$ cat config.mk
export PLATFORM = asap7
export DESIGN_NAME = accel_tilt_filter_flat
export DESIGN_NICKNAME = d
export VERILOG_FILES = /design/src/rtl/accel_filter_pkg.sv /design/src/rtl/accel_tilt_filter_if.sv /design/src/rtl/accel_tilt_filter_slew_limiter.sv /design/src/rtl/accel_tilt_filter.sv /design/src/flat_wrapper.sv
export SDC_FILE = /design/constraint.sdc
export NUM_CORES = 1
export LEC_CHECK = 0
export BUFFER_PORTS_ARGS = -buffer_cell BUFx2_ASAP7_75t_R
export CORE_ASPECT_RATIO = 0.75
export CORE_MARGIN = 1
export CORE_UTILIZATION = 48
export CORNER = TC
export DETAILED_ROUTE_END_ITERATION = 6
export PLACE_DENSITY = 0.66
export SETUP_SLACK_MARGIN = 2.0
export SYNTH_ARGS = -nofsm -noshare
export SYNTH_HDL_FRONTEND = slang
export SYNTH_HIERARCHICAL = 1
export SYNTH_MINIMUM_KEEP_SIZE = 0
export SYNTH_SLANG_ARGS = --single-unit
$ cat constraint.sdc
# times in ps, capacitances in fF
create_clock -name CLOCK_50 -period 2150 [get_ports CLOCK_50]
set_input_delay 215 -clock CLOCK_50 [delete_from_list [all_inputs] [get_ports CLOCK_50]]
set_output_delay 215 -clock CLOCK_50 [all_outputs]
set_load 1 [all_outputs]
$ cat src/rtl/accel_filter_pkg.sv
// Shared types, limits and helpers for the accelerometer tilt conditioning path.
package accel_filter_pkg;

  localparam int unsigned PWM_W   = 10;
  localparam int          PWM_MAX = 511;
  localparam int          PWM_MIN = -511;

  typedef logic signed [PWM_W-1:0] pwm_set_t;

  // Clamp a signed value into the symmetric PWM range; -512 is never produced.
  function automatic pwm_set_t sat_pwm(input logic signed [31:0] x);
    if (x > 32'(PWM_MAX)) begin
      return PWM_W'(PWM_MAX);
    end else if (x < 32'(PWM_MIN)) begin
      return PWM_W'(PWM_MIN);
    end
    return PWM_W'(x);
  endfunction

endpackage

$ cat src/rtl/accel_tilt_filter_if.sv
// Sample-in / filtered-setting-out bus between the sensor front end and the PWM drive.
interface accel_tilt_filter_if
  import accel_filter_pkg::*;
#(
  parameter int unsigned DATA_W = 12
);
  logic                     sample_valid;
  logic signed [DATA_W-1:0] sample_data;
  logic                     filt_valid;
  pwm_set_t                 filt_data;
  logic                     filt_primed;

  modport master (
    output sample_valid, sample_data,
    input  filt_valid, filt_data, filt_primed
  );

  modport slave (
    input  sample_valid, sample_data,
    output filt_valid, filt_data, filt_primed
  );
endinterface

$ cat src/rtl/accel_tilt_filter_slew_limiter.sv
// Output stage: moves the held drive setting toward the target by at most MAX_STEP per strobe.
module slew_limiter
  import accel_filter_pkg::*;
#(
  parameter int unsigned MAX_STEP = 16
) (
  input  logic     CLOCK_50,
  input  logic     reset,
  input  logic     in_valid,
  input  pwm_set_t target,
  output logic     out_valid,
  output pwm_set_t out_data
);

  localparam int unsigned DIFF_W = PWM_W + 1;
  localparam logic signed [DIFF_W-1:0] STEP_POS = DIFF_W'(MAX_STEP);

  logic                     valid_q, valid_d;
  pwm_set_t                 data_q, data_d;
  logic signed [DIFF_W-1:0] diff_c, step_c;

  // Clamp the requested change and apply it only on an input strobe.
  always_comb begin
    diff_c  = DIFF_W'(target) - DIFF_W'(data_q);
    step_c  = diff_c;
    data_d  = data_q;
    valid_d = in_valid;
    if (diff_c > STEP_POS) begin
      step_c = STEP_POS;
    end else if (diff_c < -STEP_POS) begin
      step_c = -STEP_POS;
    end
    if (in_valid) begin
      data_d = data_q + PWM_W'(step_c);
    end
  end

  // Output register; reset drops any in-flight strobe and zeroes the drive.
  always_ff @(posedge CLOCK_50) begin
    if (reset) begin
      valid_q <= 1'b0;
      data_q  <= '0;
    end else begin
      valid_q <= valid_d;
      data_q  <= data_d;
    end
  end

  assign out_valid = valid_q;
  assign out_data  = data_q;

endmodule

$ cat src/rtl/accel_tilt_filter.sv
// Tilt sample conditioner: moving average -> scale/saturate -> deadband -> slew limit.
module accel_tilt_filter
  import accel_filter_pkg::*;
#(
  parameter int unsigned DATA_W     = 12,
  parameter int unsigned LOG2_DEPTH = 3,
  parameter int unsigned SHIFT      = 2,
  parameter int unsigned DEADBAND   = 4,
  parameter int unsigned MAX_STEP   = 16
) (
  input  logic                CLOCK_50,
  input  logic                reset,
  accel_tilt_filter_if.slave  bus
);

  localparam int unsigned DEPTH = 1 << LOG2_DEPTH;
  localparam int unsigned SUM_W = DATA_W + LOG2_DEPTH;
  localparam int unsigned CNT_W = LOG2_DEPTH + 1;

  // S1 state: window, running sum, pointer, fill count
  logic signed [DATA_W-1:0] win_q [DEPTH];
  logic signed [SUM_W-1:0]  sum_q, sum_d;
  logic [LOG2_DEPTH-1:0]    wr_ptr_q;
  logic [CNT_W-1:0]         cnt_q, cnt_d;
  logic                     primed_q, primed_d;
  logic                     s1_valid_q, s1_valid_d;

  // S2 state: saturated, deadbanded target
  logic signed [SUM_W-1:0]  avg_c, scaled_c;
  pwm_set_t                 sat_c;
  pwm_set_t                 target_q, target_d;
  logic                     s2_valid_q;
  logic                     in_deadband_c;

  // Running-sum update and fill tracking; only a full window feeds the pipe.
  always_comb begin
    sum_d = sum_q;
    cnt_d = cnt_q;
    if (bus.sample_valid) begin
      sum_d = sum_q + SUM_W'(bus.sample_data) - SUM_W'(win_q[wr_ptr_q]);
      if (cnt_q != CNT_W'(DEPTH)) begin
        cnt_d = cnt_q + CNT_W'(1);
      end
    end
    primed_d   = (cnt_d == CNT_W'(DEPTH));
    s1_valid_d = bus.sample_valid && primed_d;
  end

  // S1 registers: window buffer, sum, pointer, count, primed flag.
  always_ff @(posedge CLOCK_50) begin
    if (reset) begin
      for (int unsigned i = 0; i < DEPTH; i++) begin
        win_q[i] <= '0;
      end
      sum_q      <= '0;
      wr_ptr_q   <= '0;
      cnt_q      <= '0;
      primed_q   <= 1'b0;
      s1_valid_q <= 1'b0;
    end else begin
      s1_valid_q <= s1_valid_d;
      cnt_q      <= cnt_d;
      primed_q   <= primed_d;
      sum_q      <= sum_d;
      if (bus.sample_valid) begin
        win_q[wr_ptr_q] <= bus.sample_data;
        wr_ptr_q        <= wr_ptr_q + LOG2_DEPTH'(1);
      end
    end
  end

  // Average, scale to PWM range, saturate, then suppress small tilts.
  always_comb begin
    avg_c         = sum_q >>> LOG2_DEPTH;
    scaled_c      = avg_c >>> SHIFT;
    sat_c         = sat_pwm(32'(scaled_c));
    in_deadband_c = (32'(sat_c) <= $signed(32'(DEADBAND))) &&
                    (32'(sat_c) >= -$signed(32'(DEADBAND)));
    target_d      = target_q;
    if (s1_valid_q) begin
      target_d = in_deadband_c ? '0 : sat_c;
    end
  end

  // S2 registers.
  always_ff @(posedge CLOCK_50) begin
    if (reset) begin
      target_q   <= '0;
      s2_valid_q <= 1'b0;
    end else begin
      target_q   <= target_d;
      s2_valid_q <= s1_valid_q;
    end
  end

  slew_limiter #(
    .MAX_STEP (MAX_STEP)
  ) u_slew (
    .CLOCK_50  (CLOCK_50),
    .reset     (reset),
    .in_valid  (s2_valid_q),
    .target    (target_q),
    .out_valid (bus.filt_valid),
    .out_data  (bus.filt_data)
  );

  assign bus.filt_primed = primed_q;

endmodule
$ cat src/flat_wrapper.sv
// flat-port wrapper written by rule: the top's interface ports become plain ports
module accel_tilt_filter_flat import accel_filter_pkg::*;
#(
  parameter int unsigned DATA_W     = 12,
  parameter int unsigned LOG2_DEPTH = 3,
  parameter int unsigned SHIFT      = 2,
  parameter int unsigned DEADBAND   = 4,
  parameter int unsigned MAX_STEP   = 16
)
  (CLOCK_50, reset, bus_sample_valid, bus_sample_data, bus_filt_valid, bus_filt_data, bus_filt_primed);
  accel_tilt_filter_if #(.DATA_W(DATA_W)) bus_i ();
  input  logic CLOCK_50;
  input  logic reset;
  input wire logic [$bits(bus_i.sample_valid)-1:0] bus_sample_valid;
  input wire logic [$bits(bus_i.sample_data)-1:0] bus_sample_data;
  output wire logic [$bits(bus_i.filt_valid)-1:0] bus_filt_valid;
  output wire logic [$bits(bus_i.filt_data)-1:0] bus_filt_data;
  output wire logic [$bits(bus_i.filt_primed)-1:0] bus_filt_primed;
  assign bus_i.sample_valid = bus_sample_valid;
  assign bus_i.sample_data = bus_sample_data;
  assign bus_filt_valid = bus_i.filt_valid;
  assign bus_filt_data = bus_i.filt_data;
  assign bus_filt_primed = bus_i.filt_primed;
  accel_tilt_filter #(.DATA_W(DATA_W), .LOG2_DEPTH(LOG2_DEPTH), .SHIFT(SHIFT), .DEADBAND(DEADBAND), .MAX_STEP(MAX_STEP)) u_core (.CLOCK_50(CLOCK_50), .reset(reset), .bus(bus_i));
endmodule
== After elaboration in Yosys (flattened, before gate mapping) ==
Memories as Yosys holds them, arrays and structs flattened. A register that Yosys moved wholly into a read port is not among the register bits.
Cells that the tools add are included.
Operators by class
  multiplexer cells: 20
  reduce and logical (&&, ||, !) cells: 3
  add/sub/neg operators: 6
  magnitude comparators: 6
  equal/unequal tests: 2
Operators by type and width (number)
  $mux 10: 6
  $add 15x12->15: 1
  $sub 15x12->15: 1
  $mux 12: 1
  $reduce_or 12->1: 1
  $gt 11x6->1 const B: 1
  $lt 11x5->1 const B: 1
  $sub 10x10->11: 1
  $add 10x10->10: 1
  $ge 10x3->1 const B: 1
  $gt 10x10->1 const B: 1
  $le 10x4->1 const B: 1
  $lt 10x10->1 const B: 1
  $mux 3: 3
  $mux 1: 8
  $mux 4: 2
  $add 4x1->4 const B: 1
  $eq 4x4->1 const B: 1
  $ne 4x4->1 const B: 1
  $add 3x1->3 const B: 1
  $logic_and 1x1->1: 2
Storage, ports and cells
  register bits: 46
  RAM bits: 96
  input bits: 15
  memories: 1
  word-level logic and storage cells: 47
Memory list
  u_core.win_q: depth 8, bits a word 12, read ports 1, clocked after memory_dff 1, wr ports 8, RTL line accel_tilt_filter.sv:21  | logic signed [DATA_W-1:0] win_q [DEPTH];

== Depth between registers and ports, before layout ==
Gate-level depths: netlist (run 1).
  depth in word-level cells: 7
  depth in mapped cells: 21

== Hierarchy ==
Netlist (run 1), hierarchy kept.
By module, submodules not included
  accel_tilt_filter: sequential area each 39.074 um^2, instances 1, cells an instance 796, area each 105.720 um^2
  slew_limiter: sequential area each 3.208 um^2, instances 1, cells an instance 185, area each 22.847 um^2

== Worst setup path after synthesis (run 1) ==
Ideal clock, no wire load.
  path type: register -> register
  start point: register u_core.u_slew.data_q[1], in the netlist u_core/u_slew/out_data[1]
  end point: register u_core.u_slew.data_q[6], in the netlist u_core/u_slew/out_data[6]
  period minus slack after synthesis: 726.6 ps
  buffers on the path: 0
  arrival: 705.7 ps
  path slack: 1423.4 ps
  stages on the path, launching flop included: 21
  cells stage by stage: DFFHQNx1 -> OA211x2 -> OR3x2 -> AOI221x1 -> INVx1 -> MAJx2 -> MAJx2 -> FAx1 -> INVx1 -> NAND3x1 -> OR5x2 -> NAND2x2 -> NAND2x1 -> FAx1 -> NOR2x1 -> OR3x1 -> AOI22x1 -> AO221x2 -> AOI211x1 -> OR3x1 -> AOI21x1
Between the ends
  cells in the longest elaborated chain, start to end: 5
  elaborated cells on any way between the ends: 6
RTL lines
  start, declared: RTL line accel_tilt_filter_slew_limiter.sv:19  | pwm_set_t data_q, data_d;
  start signal, assigned: RTL line accel_tilt_filter_slew_limiter.sv:45  | data_q <= data_d;
  $sub 10x10->11: RTL line accel_tilt_filter_slew_limiter.sv:24  | diff_c = DIFF_W'(target) - DIFF_W'(data_q);
  $lt 11x5->1: RTL line accel_tilt_filter_slew_limiter.sv:30  | end else if (diff_c < -STEP_POS) begin
  $mux 10: RTL line accel_tilt_filter_slew_limiter.sv:30
  $mux 10: RTL line accel_tilt_filter_slew_limiter.sv:28  | if (diff_c > STEP_POS) begin
  $add 10x10->10 *: RTL line accel_tilt_filter_slew_limiter.sv:34  | data_d = data_q + PWM_W'(step_c);
Mark *: on every way between the ends. The rest lies on a longest branch, timed or not.
A chain may end at the register's enable or synchronous reset.

== Worst setup path in the final report (run 1) ==
Ends and elaborated chain as after synthesis.

==> results of run 1 <==
## cell usage after synthesis (all sizes together) (3+ instances only)
master  instances
INV           101
OR4             9
OA211          56
AO32            4
OA21          101
AOI21          14
AND3           24
OAI21         102
BUF            78
OR2            16
AO31            3
OR3            32
AND4           13
AOI211          5
AND2           27
OAI22           9
XOR2           26
AO21           35
AO221           4
AO22           13
DFFHQN        145
MAJ            19
AND5            5
AOI221          4
FA             18
AO211           3
NAND2          65
NOR2           13
NOR3            4
XNOR2          23
## metal layers
metal / share of wire, % / wire, um
M7: 0 / 0
M5: 1.6 / 40
M6: 0 / 0
M4: 6.6 / 161
M3: 45 / 1080
M2: 47 / 1140
## registers in the layout, summed over array words and instances (netlist names), named ones only
signal                   flops
u_core/bus.filt_primed       1
u_core/cnt_q                 4
u_core/s1_valid_q            1
u_core/s2_valid_q            1
u_core/sum_q                15
u_core/target_q             10
u_core/u_slew/out_data      10
u_core/u_slew/out_valid      1
u_core/win_q                96
u_core/wr_ptr_q              3
## area by class of cell
cell class / instances / area share (%)
clock inverters: 6 / 0.372
well taps: 104 / 2.28
clock buffers: 26 / 3.56
repair buffers: 35 / 2.08
inverters: 101 / 3.35
multi-input cells: 657 / 56.6
flip-flops and latches: 145 / 31.8
## kinds of logic (layout without fill, tap and decap cells)
kind of cell,count (synthesis),count (layout),share of synthesized area (%)
fa+ha+maj,37,37,4.81
compound gates,359,359,32.4
xor+xnor,49,49,6.15
simple gates,212,212,15.3
buf+inv,179,168,8.54
flops,145,145,32.9
## power breakdown
part	switching, mW	internal [mW]
registers	0.00956	0.0896
clock network	0.0321	0.0457
logic	0.0571	0.0601
## stage by stage
step / setup slack, ps / util (%) / hold slack (ps) / std cells / cell area [um^2]
after floorplan: 1423 / - / 51.4 / 981 / 129
after global placement: 1319 / 48.3 / 52.5 / 1042 / 128
after detailed placement: 1310 / 48.3 / 52.5 / 1042 / 128
after CTS: 1304 / 50.3 / 53.1 / 1074 / 133
after global routing: 1274 / 50.3 / 54.2 / 1074 / 133
final: 1304 / 50.3 / 52.8 / 1074 / 133
## worst max-delay path by stage
stage | to | from | cells past startpoint
floorplan | u_core/u_slew/out_data[6]$_SDFFE_PP0P_ | u_core/u_slew/out_data[1]$_SDFFE_PP0P_ | 20
global placement | u_core/u_slew/out_data[6]$_SDFFE_PP0P_ | u_core/u_slew/out_data[1]$_SDFFE_PP0P_ | 20
detailed placement | u_core/u_slew/out_data[6]$_SDFFE_PP0P_ | u_core/u_slew/out_data[1]$_SDFFE_PP0P_ | 20
CTS | u_core/u_slew/out_data[6]$_SDFFE_PP0P_ | u_core/u_slew/out_data[1]$_SDFFE_PP0P_ | 20
global route | u_core/u_slew/out_data[6]$_SDFFE_PP0P_ | u_core/u_slew/out_data[1]$_SDFFE_PP0P_ | 20
finish | u_core/u_slew/out_data[6]$_SDFFE_PP0P_ | u_core/u_slew/out_data[1]$_SDFFE_PP0P_ | 20
## worst max-delay path, delay by kind of cell (launching register included)
kind / cells / cell delay (ps)
flops: 1 / 75
fa+ha+maj: 4 / 250
compound gates: 6 / 175
simple gates: 8 / 269
buf+inv: 2 / 51
==> implementation parameters, run 1 <==
Parameter                              Value

Clocking
  Cts hold-fix bufs    0
  Post-CTS Setup Bufs    0
  H-tree depth    4
  Clock latency on the worst-skew pair    ~86 ps
  Root Driver    BUFx4_ASAP7_75t_R
  Sink count of the clock tree    145
  TritonCTS clock tree    built
  Clock-pin slew reported for the worst setup and hold paths after clock tree synthesis    17 ps
  Count of instances resized after the clock tree is built    0
  CTS Buf Count    17
  Buffer depth of the longest clock path    2

Synthesis
  Register area share after synthesis    32.9%
  Flip-flop and latch count after synthesis    approximately 150
  Prevailing post-synth register cell    DFFHQNx1_ASAP7_75t_R
  Post-Syn Nets    1014
  Area contributors post-synth    DFFHQNx1_ASAP7_75t_R, OAI21x1_ASAP7_75t_R, OA21x2_ASAP7_75t_R, OA211x2_ASAP7_75t_R, NAND2x1_ASAP7_75t_R
  Number of warning messages in the yosys log    34
  Area of the mapped netlist    between 100 and 150 um^2
  Gate count of the mapped netlist    981
  Mean area per synthesized cell    ~0.13 um^2
  Share of the synthesized area in the top cell type    approximately a third
  Proportion of synthesized flip-flops having asynchronous set or reset    0%
  Top cell type by total area after synthesis    DFFHQNx1_ASAP7_75t_R
  Unique masters post-synth    47

Layout
  Commonest cells after routing, fill and taps aside    DFFHQNx1_ASAP7_75t_R, OAI21x1_ASAP7_75t_R, OA21x2_ASAP7_75t_R
  Area Growth Syn to Fin    3.53%
  Antenna diode count    0
  Multi-input gate area in the final layout    ~75 um^2
  Area used by sequential logic in the layout    between 40 and 50 um^2
  Final #Nets    990
  Leading cell type in the layout, fill and taps excluded    DFFHQNx1_ASAP7_75t_R
  Filler cell count in the final layout    between 1k and 1.5k
  Share of post-route cells with drive strength above 1    36.4%

Setup path
  Destination of the worst register-to-register timing path    u_core/u_slew/out_data[6]$_SDFFE_PP0P_
  Critical path class    reg2reg
  Worst r2r src    u_core/u_slew/out_data[1]$_SDFFE_PP0P_
  Largest stage delay, worst path    approximately 140 ps
  Data arrival at the endpoint of the critical path    ~900 ps
  Slowest CP cell    FAx1_ASAP7_75t_R
  Cell depth of the worst flop-to-flop path    20
  Maximum fanout encountered on the critical timing path    14
  Ordered cell list for the critical path    OA211x2 > OR3x2 > AOI221x1 > INVx1 > MAJx2 > MAJx2 > FAx1 > INVx1 > NAND3x1 > OR5x2 > NAND2x2 > NAND2x1 > FAx1 > NOR2x1 > OR3x1 > AOI22x1 > AO221x2 > AOI211x1 > OR3x1 > AOI21x1
  Worst endpoint required time    between 2000 and 2500 ps
  Internal reg-to-reg setup slack    1304 ps
  Kind of capture point of the worst setup path    flip-flop
  Category of the worst setup path launch point    flip-flop

Timing
  Remaining max-slew budget at the tightest pin    19.3%
  Final min period    between 800 and 900 ps
  Pin slew with the least headroom to its limit    258 ps
  Post-route setup TNS    0 ps
  Max frequency    1.18 GHz
  Slew Limit Fails    0
  Share of the clock period used by the worst path after layout    about two fifths
  Setup repair after global routing missed its margin    false
  Final Skew    around 6 ps
  Final setup violation count    0
  Endpoints failing hold    0

Floorplan
  Core area    265 um^2
  Die height    16.2 um
  Total die area    338 um^2
  Initial standard-cell utilization of the core    48.6%
  Floorplan row count    52
  Number of I/O pins    27
  Die Wd    between 20 and 25 um

Route
  WL final    2430 um
  Detail-routed via count per cell    7.85
  Detail-routed net length per standard cell    2.26 um
  Vias    between 8k and 9k
  Pre-antenna DRT Iters    4
  Number of DRC violations after detailed routing    0
  Antenna violation net count after detailed routing    0
  Number of DRC markers in iteration 0    between 150 and 200

Pwr
  Overall power    294 uW
  Power density over cell area    2210 nW/um^2
  Cell leakage power    between 100 and 150 nW
  Maximum resistive drop on vdd    roughly 0.94 mV

Global route
  Most used routing layer in global routing    M2
  Wire length of the first global-routing pass    around 3800 um
  Fraction of M2 tracks used by global routing    23.5%
  Global-route M4 utilization    under 10%
  Overflow after GRT    0
  Maximum number of pins on one net before global-route repair    64
  Vias in the first global route    between 7k and 8k
  M3 usage    between 15 and 20%
  Total routing resource utilization after global routing    about 8.9%

Placement
  Detailed placer's ending HPWL    approximately 1600 um
  Count of input and output buffers    26
  GPL Wtd Cong    approximately 0.57

Run status
  Status    completed

Flow run
  # Max-Cap Violations    0

Hold path
  Hold path depth    1
  Worst min-delay path class    reg2reg
  Endpoint, Worst Hold    u_core/target_q[5]$_SDFFE_PP0P_
  Beginning of the worst hold path    u_core/target_q[5]$_SDFFE_PP0P_
No activity file was read; power rests on OpenSTA's default activity.
==> run 2: changes to the inputs <==
Clock period 2150 ps to 880 ps, I/O delays scaled along.
==> run 2 against run 1 <==
Against the previous run:
- sequential cell count stayed put
- setup slack worse by 1200 ps
- via count is 0.42% lower
- critical path depth is 1 higher
- cell count is 0.28% higher
- core utilization is 0.077 points higher
- wire length is 3.0% lower
- design area is 0.15% higher
- largest cell class unchanged
- largest power group unchanged
==> implementation parameters, run 2 (synthesis gave the netlist of run 1 again) <==
Parameter                              Value

Run status
  Status    completed

Pwr
  Power density over cell area    5370 nW/um^2 (+140%)
  Clock power share    26.2% (-0.2 points)
  Power share of the sequential group    33.8% (about the same)
  Switching Fraction    32.9% (-0.66 points)
  Cell Int Power    480 uW (+150%)
  Maximum resistive drop on vdd    2.04 mV (+120%)
  Net load switching power    236 uW (+140%)
  Proportion of power drawn by combinational gates    40.0% (+0.2 points)
  Cell leakage power    126 nW (+0.39%)

Hold path
  Worst min-delay path class    in2reg
  Hold path depth    2 (+1)

Timing
  Endpoints failing hold    0 (unchanged)
  Final min period    787 ps (-58.3 ps)
  Setup repair after global routing missed its margin    false
  Max frequency    1.27 GHz (+7.4%)
  Remaining max-slew budget at the tightest pin    38.2% (+19 points)
  Final worst hold slack    39.8 ps (-13.0 ps)
  Pin slew with the least headroom to its limit    198 ps (-60.2 ps)
  Final setup violation count    0 (unchanged)
  Share of the clock period used by the worst path after layout    89.5% (+50 points)
  Post-route setup TNS    0 ps (unchanged)
  Slew Limit Fails    0 (unchanged)
  Final Skew    4.92 ps (-0.960 ps)

Placement
  Placed Area    128 um^2 (+0.23%)
  Detailed placer's ending HPWL    1620 um (-1.2%)
  Count of input and output buffers    26 (unchanged)
  GPL Wtd Cong    0.563 (-0.95%)
  Post-Place Cells    1046 (+0.38%)

Global route
  Vias in the first global route    7456 (-0.80%)
  Maximum number of pins on one net before global-route repair    64 (unchanged)
  Overflow after GRT    0 (unchanged)
  Total routing resource utilization after global routing    8.68% (-0.23 points)
  Wire length of the first global-routing pass    3780 um (-1.6%)

Clocking
  Post-CTS Setup Bufs    0 (unchanged)
  H-tree depth    4 (unchanged)
  Sink count of the clock tree    145 (unchanged)
  Root Driver    BUFx4_ASAP7_75t_R
  Buffer depth of the longest clock path    2 (unchanged)
  Clock-pin slew reported for the worst setup and hold paths after clock tree synthesis    15 ps (-2 ps)
  CTS Buf Count    17 (unchanged)
  Clock latency on the worst-skew pair    85 ps (about the same)
  Count of instances resized after the clock tree is built    0 (unchanged)
  TritonCTS clock tree    built
  Cts hold-fix bufs    0 (unchanged)

Setup path
  Largest stage delay, worst path    85 ps (-52 ps)
  Kind of capture point of the worst setup path    flip-flop
  Cell depth of the worst flop-to-flop path    21 (+5.0%)
  Critical path class    reg2reg
  Category of the worst setup path launch point    flip-flop
  Maximum fanout encountered on the critical timing path    14 (unchanged)
  Worst endpoint required time    944 ps (-1270 ps)
  Data arrival at the endpoint of the critical path    851 ps (-58 ps)
  Ordered cell list for the critical path    XOR2x1 > AND4x1 > AOI221x1 > INVx1 > MAJx2 > MAJx2 > FAx1 > BUFx3 > OR4x1 > OA22x2 > OR5x2 > NAND2x2 > NAND2x1 > FAx1 > NOR2x1 > OR3x1 > AOI22x1 > AO221x2 > AOI211x1 > OR3x1 > AOI21x1
  Slowest CP cell    DFFHQNx1_ASAP7_75t_R

Floorplan
  Total die area    338 um^2 (unchanged)
  Core area    265 um^2 (unchanged)
  Number of I/O pins    27 (unchanged)
  Die height    16.2 um (unchanged)
  Die Wd    20.9 um (unchanged)
  Floorplan row count    52 (unchanged)
  Initial standard-cell utilization of the core    48.6% (unchanged)

Route
  Number of DRC markers in iteration 0    162 (-16%)
  M4 Routed Length    132 um (-18%)
  Detail-routed net length per standard cell    2.19 um (-3.3%)
  Number of DRC violations after detailed routing    0 (unchanged)
  Pre-antenna DRT Iters    4 (unchanged)
  WL final    2350 um (-3.0%)
  Vias    8393 (-0.42%)
  Detail-routed via count per cell    7.79 (-0.69%)
  M3 routed WL    1060 um (-1.6%)
  Total routed wire length on the M2 layer    1120 um (-2.2%)
  Antenna violation net count after detailed routing    0 (unchanged)

Layout
  Max FFs per register    96 (unchanged)
  Area Growth Syn to Fin    3.69%
  Final #Nets    994 (+0.40%)
  Filler cell count in the final layout    1328 (-0.15%)
  Cell Count, Final, Fillers Out    1077 (+0.28%)
  Commonest cells after routing, fill and taps aside    DFFHQNx1_ASAP7_75t_R, OAI21x1_ASAP7_75t_R, OA21x2_ASAP7_75t_R
  Area used by sequential logic in the layout    42.3 um^2 (unchanged)
  Registers with the most flip-flops    u_core/win_q x96, u_core/sum_q x15
  Share of post-route cells with drive strength above 1    36.6% (+0.20 points)
  Multi-input gate area in the final layout    75.3 um^2 (unchanged)
  Leading cell type in the layout, fill and taps excluded    DFFHQNx1_ASAP7_75t_R
  Finished Cell Area    133 um^2 (+0.15%)
  Antenna diode count    0 (unchanged)
  Register name with the most flops    u_core/win_q
  Final standard cell utilization of the core    50.4% (+0.077 points)

Flow run
  # Max-Cap Violations    0 (unchanged)
-- run 2: cell types whose count changed in the layout (fill, tap and decap cells not counted), sizes merged --
cell	change
BUF	+7
INV	-4
-- run 2: final cells by class --
class	count	area share, %
Sequential cell	145	31.7
Inverter	101	3.35
Tap cell	104	2.27
Timing Repair Buffer	39	2.30
Clock buffer	29	3.75
Clock inverter	2	0.109
Multi-Input combinational cell	657	56.5
-- run 2: critical path: cells and delay by family (launching register included) --
kind,cells,cell delay [ps]
flip-flops,1,85
buffers and inverters,2,56
AND/OR/NAND/NOR,8,298
XOR/XNOR,1,51
AO/OA/AOI/OAI,6,149
adder cells (fa/ha/maj),4,122
-- run 2: worst paths after layout --
| check | startpoint | end | slack [ps] |
|---|---|---|---|
| setup / recovery | u_core/u_slew/out_data[5]$_SDFFE_PP0P_ | u_core/u_slew/out_data[6]$_SDFFE_PP0P_ | 93 |
| setup reg to reg | u_core/u_slew/out_data[5]$_SDFFE_PP0P_ | u_core/u_slew/out_data[6]$_SDFFE_PP0P_ | 93 |
| hold / removal | bus_sample_data[7] | u_core/win_q[3][7]$_SDFFCE_PN0P_ | 40 |
| hold reg to reg | u_core/target_q[3]$_SDFFE_PP0P_ | u_core/target_q[3]$_SDFFE_PP0P_ | 53 |
-- run 2: per-layer routing --
metal	global-route usage (%)	up-vias	part of all wire, %
M1	-	3319	-
M2	23.0	4745	47
M3	15.6	295	45
M4	2.13	34	5.6
M5	1.82	0	1.7
M6	0	0	0
M7	0	-	0
-- run 2: metrics by stage --
| stage | total power [mW] | setup slack [ps] |
|---|---|---|
| 2_1_floorplan | 0.510 | 153 |
| 3_3_place_gp | 0.533 | 118 |
| 4_1_cts | 0.718 | 97.2 |
| 6_report | 0.716 | 92.7 |
| 5_1_grt | 0.740 | 67.3 |
| 3_5_place_dp | 0.534 | 106 |
-- run 2: power groups by stage --
stage / Combinational (mW) / Clock [mW] / Sequential, mW
after global routing: 0.300 / 0.197 / 0.243
after floorplan: 0.267 / 0 / 0.243
after CTS: 0.286 / 0.190 / 0.242
after detailed placement: 0.285 / 0 / 0.248
after global placement: 0.284 / 0 / 0.248
final: 0.286 / 0.187 / 0.242
==> run 3: changes to the inputs <==
Settings changed: ABC_AREA set to 1, CAP_MARGIN set to 40.
==> run 3 against run 2 <==
Against the previous run:
- critical path depth unchanged
- cell count up 4.5%
- worst hold slack worse by 3.5 ps
- highest routed layer unchanged
- design area down 1.6%
- combinational power down 13%
- via count up 4.1%
- sequential power down 7%
==> implementation parameters, run 3 <==
Parameter                              Value

Layout
  Final standard cell utilization of the core    51.3% (+0.91 points)
  Multi-input gate area in the final layout    68.6 um^2 (-8.9%)
  Registers with the most flip-flops    u_core/win_q x96, u_core/sum_q x15
  Antenna diode count    0 (unchanged)
  Filler cell count in the final layout    1307 (-1.6%)
  Share of post-route cells with drive strength above 1    19.2% (-17 points)
  Register name with the most flops    u_core/win_q
  Leading cell type in the layout, fill and taps excluded    INVx1_ASAP7_75t_R
  Commonest cells after routing, fill and taps aside    INVx1_ASAP7_75t_R, DFFHQNx1_ASAP7_75t_R, AO21x1_ASAP7_75t_R
  Area used by sequential logic in the layout    42.3 um^2 (unchanged)
  Max FFs per register    96 (unchanged)
  Final #Nets    1044 (+5.0%)
  Area Growth Syn to Fin    5.20%

Pwr
  Power share of the sequential group    32.6% (-1.2 points)
  Cell leakage power    116 nW (-7.7%)
  Switching Fraction    34.5% (+1.6 points)
  Net load switching power    238 uW (+0.97%)
  Proportion of power drawn by combinational gates    36.1% (-3.9 points)
  Power density over cell area    5250 nW/um^2 (-2.2%)
  Overall power    689 uW (-3.7%)
  Clock power share    31.4% (+5.2 points)
  Cell Int Power    451 uW (-6.0%)
  Maximum resistive drop on vdd    2.00 mV (-1.7%)

Setup path
  Kind of capture point of the worst setup path    flip-flop
  Kind of cell adding the most delay to the critical path    simple AND/OR/NAND/NOR gates
  Data arrival at the endpoint of the critical path    716 ps (-136 ps)
  Maximum fanout encountered on the critical timing path    9 (-5)
  Critical path buffers and inverters    1 (-1)
  Largest stage delay, worst path    115 ps (+30 ps)
  Internal reg-to-reg setup slack    238 ps (+145 ps)
  Slowest CP cell    FAx1_ASAP7_75t_R
  Cell depth of the worst flop-to-flop path    21 (unchanged)
  Worst r2r src    u_core/u_slew/out_data[2]$_SDFFE_PP0P_
  Destination of the worst register-to-register timing path    u_core/u_slew/out_data[6]$_SDFFE_PP0P_
  Total number of cells along the worst setup path    21 (unchanged)
  Category of the worst setup path launch point    flip-flop
  Ordered cell list for the critical path    NAND2x2 > NAND2x1 > OAI21x1 > OAI21x1 > AOI21x1 > NOR2x1 > OA22x2 > FAx1 > INVx1 > NAND2x1 > AO21x1 > NOR3x1 > NAND3x2 > NAND2x2 > NAND2x2 > FAx1 > NAND3x1 > AOI21x1 > NOR2x1 > OR2x2 > AOI21x1
  Critical path class    reg2reg
  Worst endpoint required time    954 ps (+9 ps)

Floorplan
  Die height    16.0 um (-1.3%)
  Die Wd    20.6 um (-1.4%)
  Total die area    329 um^2 (-2.7%)
  Initial standard-cell utilization of the core    48.8% (+0.17 points)
  Core area    256 um^2 (-3.3%)
  Number of I/O pins    27 (unchanged)
  Floorplan row count    51 (-1.9%)

Synthesis
  Proportion of synthesized flip-flops having asynchronous set or reset    0% (unchanged)
  Post-Syn Nets    1056 (+4.1%)
  Area of the mapped netlist    125 um^2 (-3.0%)
  Mean area per synthesized cell    0.122 um^2 (-7.0%)
  Gate count of the mapped netlist    1023 (+4.3%)
  Register area share after synthesis    33.9% (+1.0 points)
  Unique masters post-synth    39 (-17%)
  Number of warning messages in the yosys log    34 (unchanged)
  Top cell type by total area after synthesis    DFFHQNx1_ASAP7_75t_R
  Area contributors post-synth    DFFHQNx1_ASAP7_75t_R, AO21x1_ASAP7_75t_R, AO32x1_ASAP7_75t_R, INVx1_ASAP7_75t_R, AOI21x1_ASAP7_75t_R
  Most instantiated cells after synthesis    INVx1_ASAP7_75t_R, DFFHQNx1_ASAP7_75t_R, AO21x1_ASAP7_75t_R, AO32x1_ASAP7_75t_R
  Prevailing post-synth register cell    DFFHQNx1_ASAP7_75t_R
  Share of the synthesized area in the top cell type    33.9% (+1.0 points)
  Flip-flop and latch count after synthesis    145 (unchanged)
  Most common cell in the netlist    INVx1_ASAP7_75t_R

Placement
  Worst setup slack after placement    233 ps (+127 ps)
  GPL Wtd Cong    0.558 (-0.94%)
  Count of input and output buffers    26 (unchanged)
  Detailed placer's ending HPWL    1670 um (+3.5%)

Global route
  Overflow after GRT    0 (unchanged)
  Total routing resource utilization after global routing    9.52% (+0.84 points)
  Vias in the first global route    7604 (+2.0%)
  Wire length of the first global-routing pass    3950 um (+4.4%)
  Maximum number of pins on one net before global-route repair    53 (-17%)

Route
  WL final    2510 um (+6.5%)
  Detail-routed net length per standard cell    2.23 um (+1.9%)
  Vias    8736 (+4.1%)
  Pre-antenna DRT Iters    4 (unchanged)
  Detail-routed via count per cell    7.76 (-0.44%)
  Antenna violation net count after detailed routing    0 (unchanged)
  Number of DRC violations after detailed routing    0 (unchanged)
  Number of DRC markers in iteration 0    145 (-10%)

Clocking
  Clock latency on the worst-skew pair    87 ps (+3 ps)
  Cts hold-fix bufs    0 (unchanged)
  TritonCTS clock tree    built
  Root Driver    BUFx4_ASAP7_75t_R
  Sink count of the clock tree    145 (unchanged)
  H-tree depth    4 (unchanged)
  Post-CTS Setup Bufs    0 (unchanged)
  CTS Buf Count    17 (unchanged)
  Buffer depth of the longest clock path    2 (unchanged)
  Count of instances resized after the clock tree is built    0 (unchanged)
  Clock-pin slew reported for the worst setup and hold paths after clock tree synthesis    17 ps (+2 ps)

Run status
  Status    completed

Timing
  Pin slew with the least headroom to its limit    204 ps (+5.75 ps)
  Slew Limit Fails    0 (unchanged)
  Final Skew    7.61 ps (+2.69 ps)
  Remaining max-slew budget at the tightest pin    36.4% (-1.8 points)
  Max frequency    1.56 GHz (+23%)
  Final min period    642 ps (-145 ps)
  Post-route setup slack    238 ps (+145 ps)
  Post-route setup TNS    0 ps (unchanged)
  Setup repair after global routing missed its margin    false
  Endpoints failing hold    0 (unchanged)
  Share of the clock period used by the worst path after layout    73.0% (-16 points)
  Final setup violation count    0 (unchanged)

Hold path
  Hold path depth    2 (unchanged)
  Endpoint, Worst Hold    u_core/win_q[0][10]$_SDFFCE_PN0P_
  Worst min-delay path class    in2reg
  Beginning of the worst hold path    bus_sample_data[10]

Flow run
  # Max-Cap Violations    0 (unchanged)
[run 3: changes by cell type after synthesis, moves of 12 or more]
cell / before / now
NOR2x1_ASAP7_75t_R: 13 / 38
AO22x1_ASAP7_75t_R: 13 / 1
OA211x2_ASAP7_75t_R: 56 / 2
OA21x2_ASAP7_75t_R: 101 / 26
MAJx2_ASAP7_75t_R: 18 / 2
OR3x1_ASAP7_75t_R: 31 / 8
AO32x1_ASAP7_75t_R: 4 / 97
AO21x1_ASAP7_75t_R: 34 / 139
INVx1_ASAP7_75t_R: 98 / 185
AND3x1_ASAP7_75t_R: 24 / 8
AOI21x1_ASAP7_75t_R: 14 / 64
OAI21x1_ASAP7_75t_R: 102 / 36
[run 3: worst max path at each step]
stage | from | endpoint | slack (ps)
4_1_cts | u_core/u_slew/out_data[2]$_SDFFE_PP0P_ | u_core/u_slew/out_data[6]$_SDFFE_PP0P_ | 236
3_3_place_gp | u_core/u_slew/out_data[2]$_SDFFE_PP0P_ | u_core/u_slew/out_data[6]$_SDFFE_PP0P_ | 241
3_5_place_dp | u_core/u_slew/out_data[2]$_SDFFE_PP0P_ | u_core/u_slew/out_data[6]$_SDFFE_PP0P_ | 233
5_1_grt | u_core/u_slew/out_data[2]$_SDFFE_PP0P_ | u_core/u_slew/out_data[6]$_SDFFE_PP0P_ | 205
2_1_floorplan | u_core/target_q[2]$_SDFFE_PP0P_ | u_core/u_slew/out_data[6]$_SDFFE_PP0P_ | 347
6_report | u_core/u_slew/out_data[2]$_SDFFE_PP0P_ | u_core/u_slew/out_data[6]$_SDFFE_PP0P_ | 238
[run 3: power groups by stage]
stage          logic (mW)  clock network [mW]  registers, mW
6_report            0.249               0.216          0.225
3_3_place_gp        0.246                   0          0.231
2_1_floorplan       0.227                   0          0.229
3_5_place_dp        0.247                   0          0.231
4_1_cts             0.248               0.218          0.225
5_1_grt             0.260               0.224          0.225
[run 3: cell families after synthesis]
logic type | Yosys count | synth area share [%]
buffers and inverters | 257 | 11.1
flip-flops | 145 | 33.9
AND/OR/NAND/NOR | 180 | 14.2
AO/OA/AOI/OAI | 376 | 31.9
adder cells (fa/ha/maj) | 20 | 3.16
XOR/XNOR | 45 | 5.82
[run 3: cell type report]
class | count | area share (%)
Clock buffer | 26 | 4.17
Clock inverter | 6 | 0.611
Inverter | 196 | 6.70
Multi-Input combinational cell | 621 | 52.3
Sequential cell | 145 | 32.2
Tap cell | 102 | 2.27
Timing Repair Buffer | 30 | 1.71
[run 3: layer usage]
metal	GRT usage, %	routed length (um)	vias up
M3	17.2	1100	473
M1	-	-	3377
M6	0	0	0
M2	25.1	1150	4856
M5	1.67	29	0
M7	0	0	-
M4	2.27	229	30
[run 3: per-stage QoR]
step / instance area [um^2] / hold WS (ps) / instances
floorplan: 125 / 51.2 / 1023
global placement: 125 / 52.4 / 1094
detailed placement: 125 / 52.8 / 1094
CTS: 131 / 34.6 / 1126
global route: 131 / 31.9 / 1126
finish: 131 / 36.3 / 1126
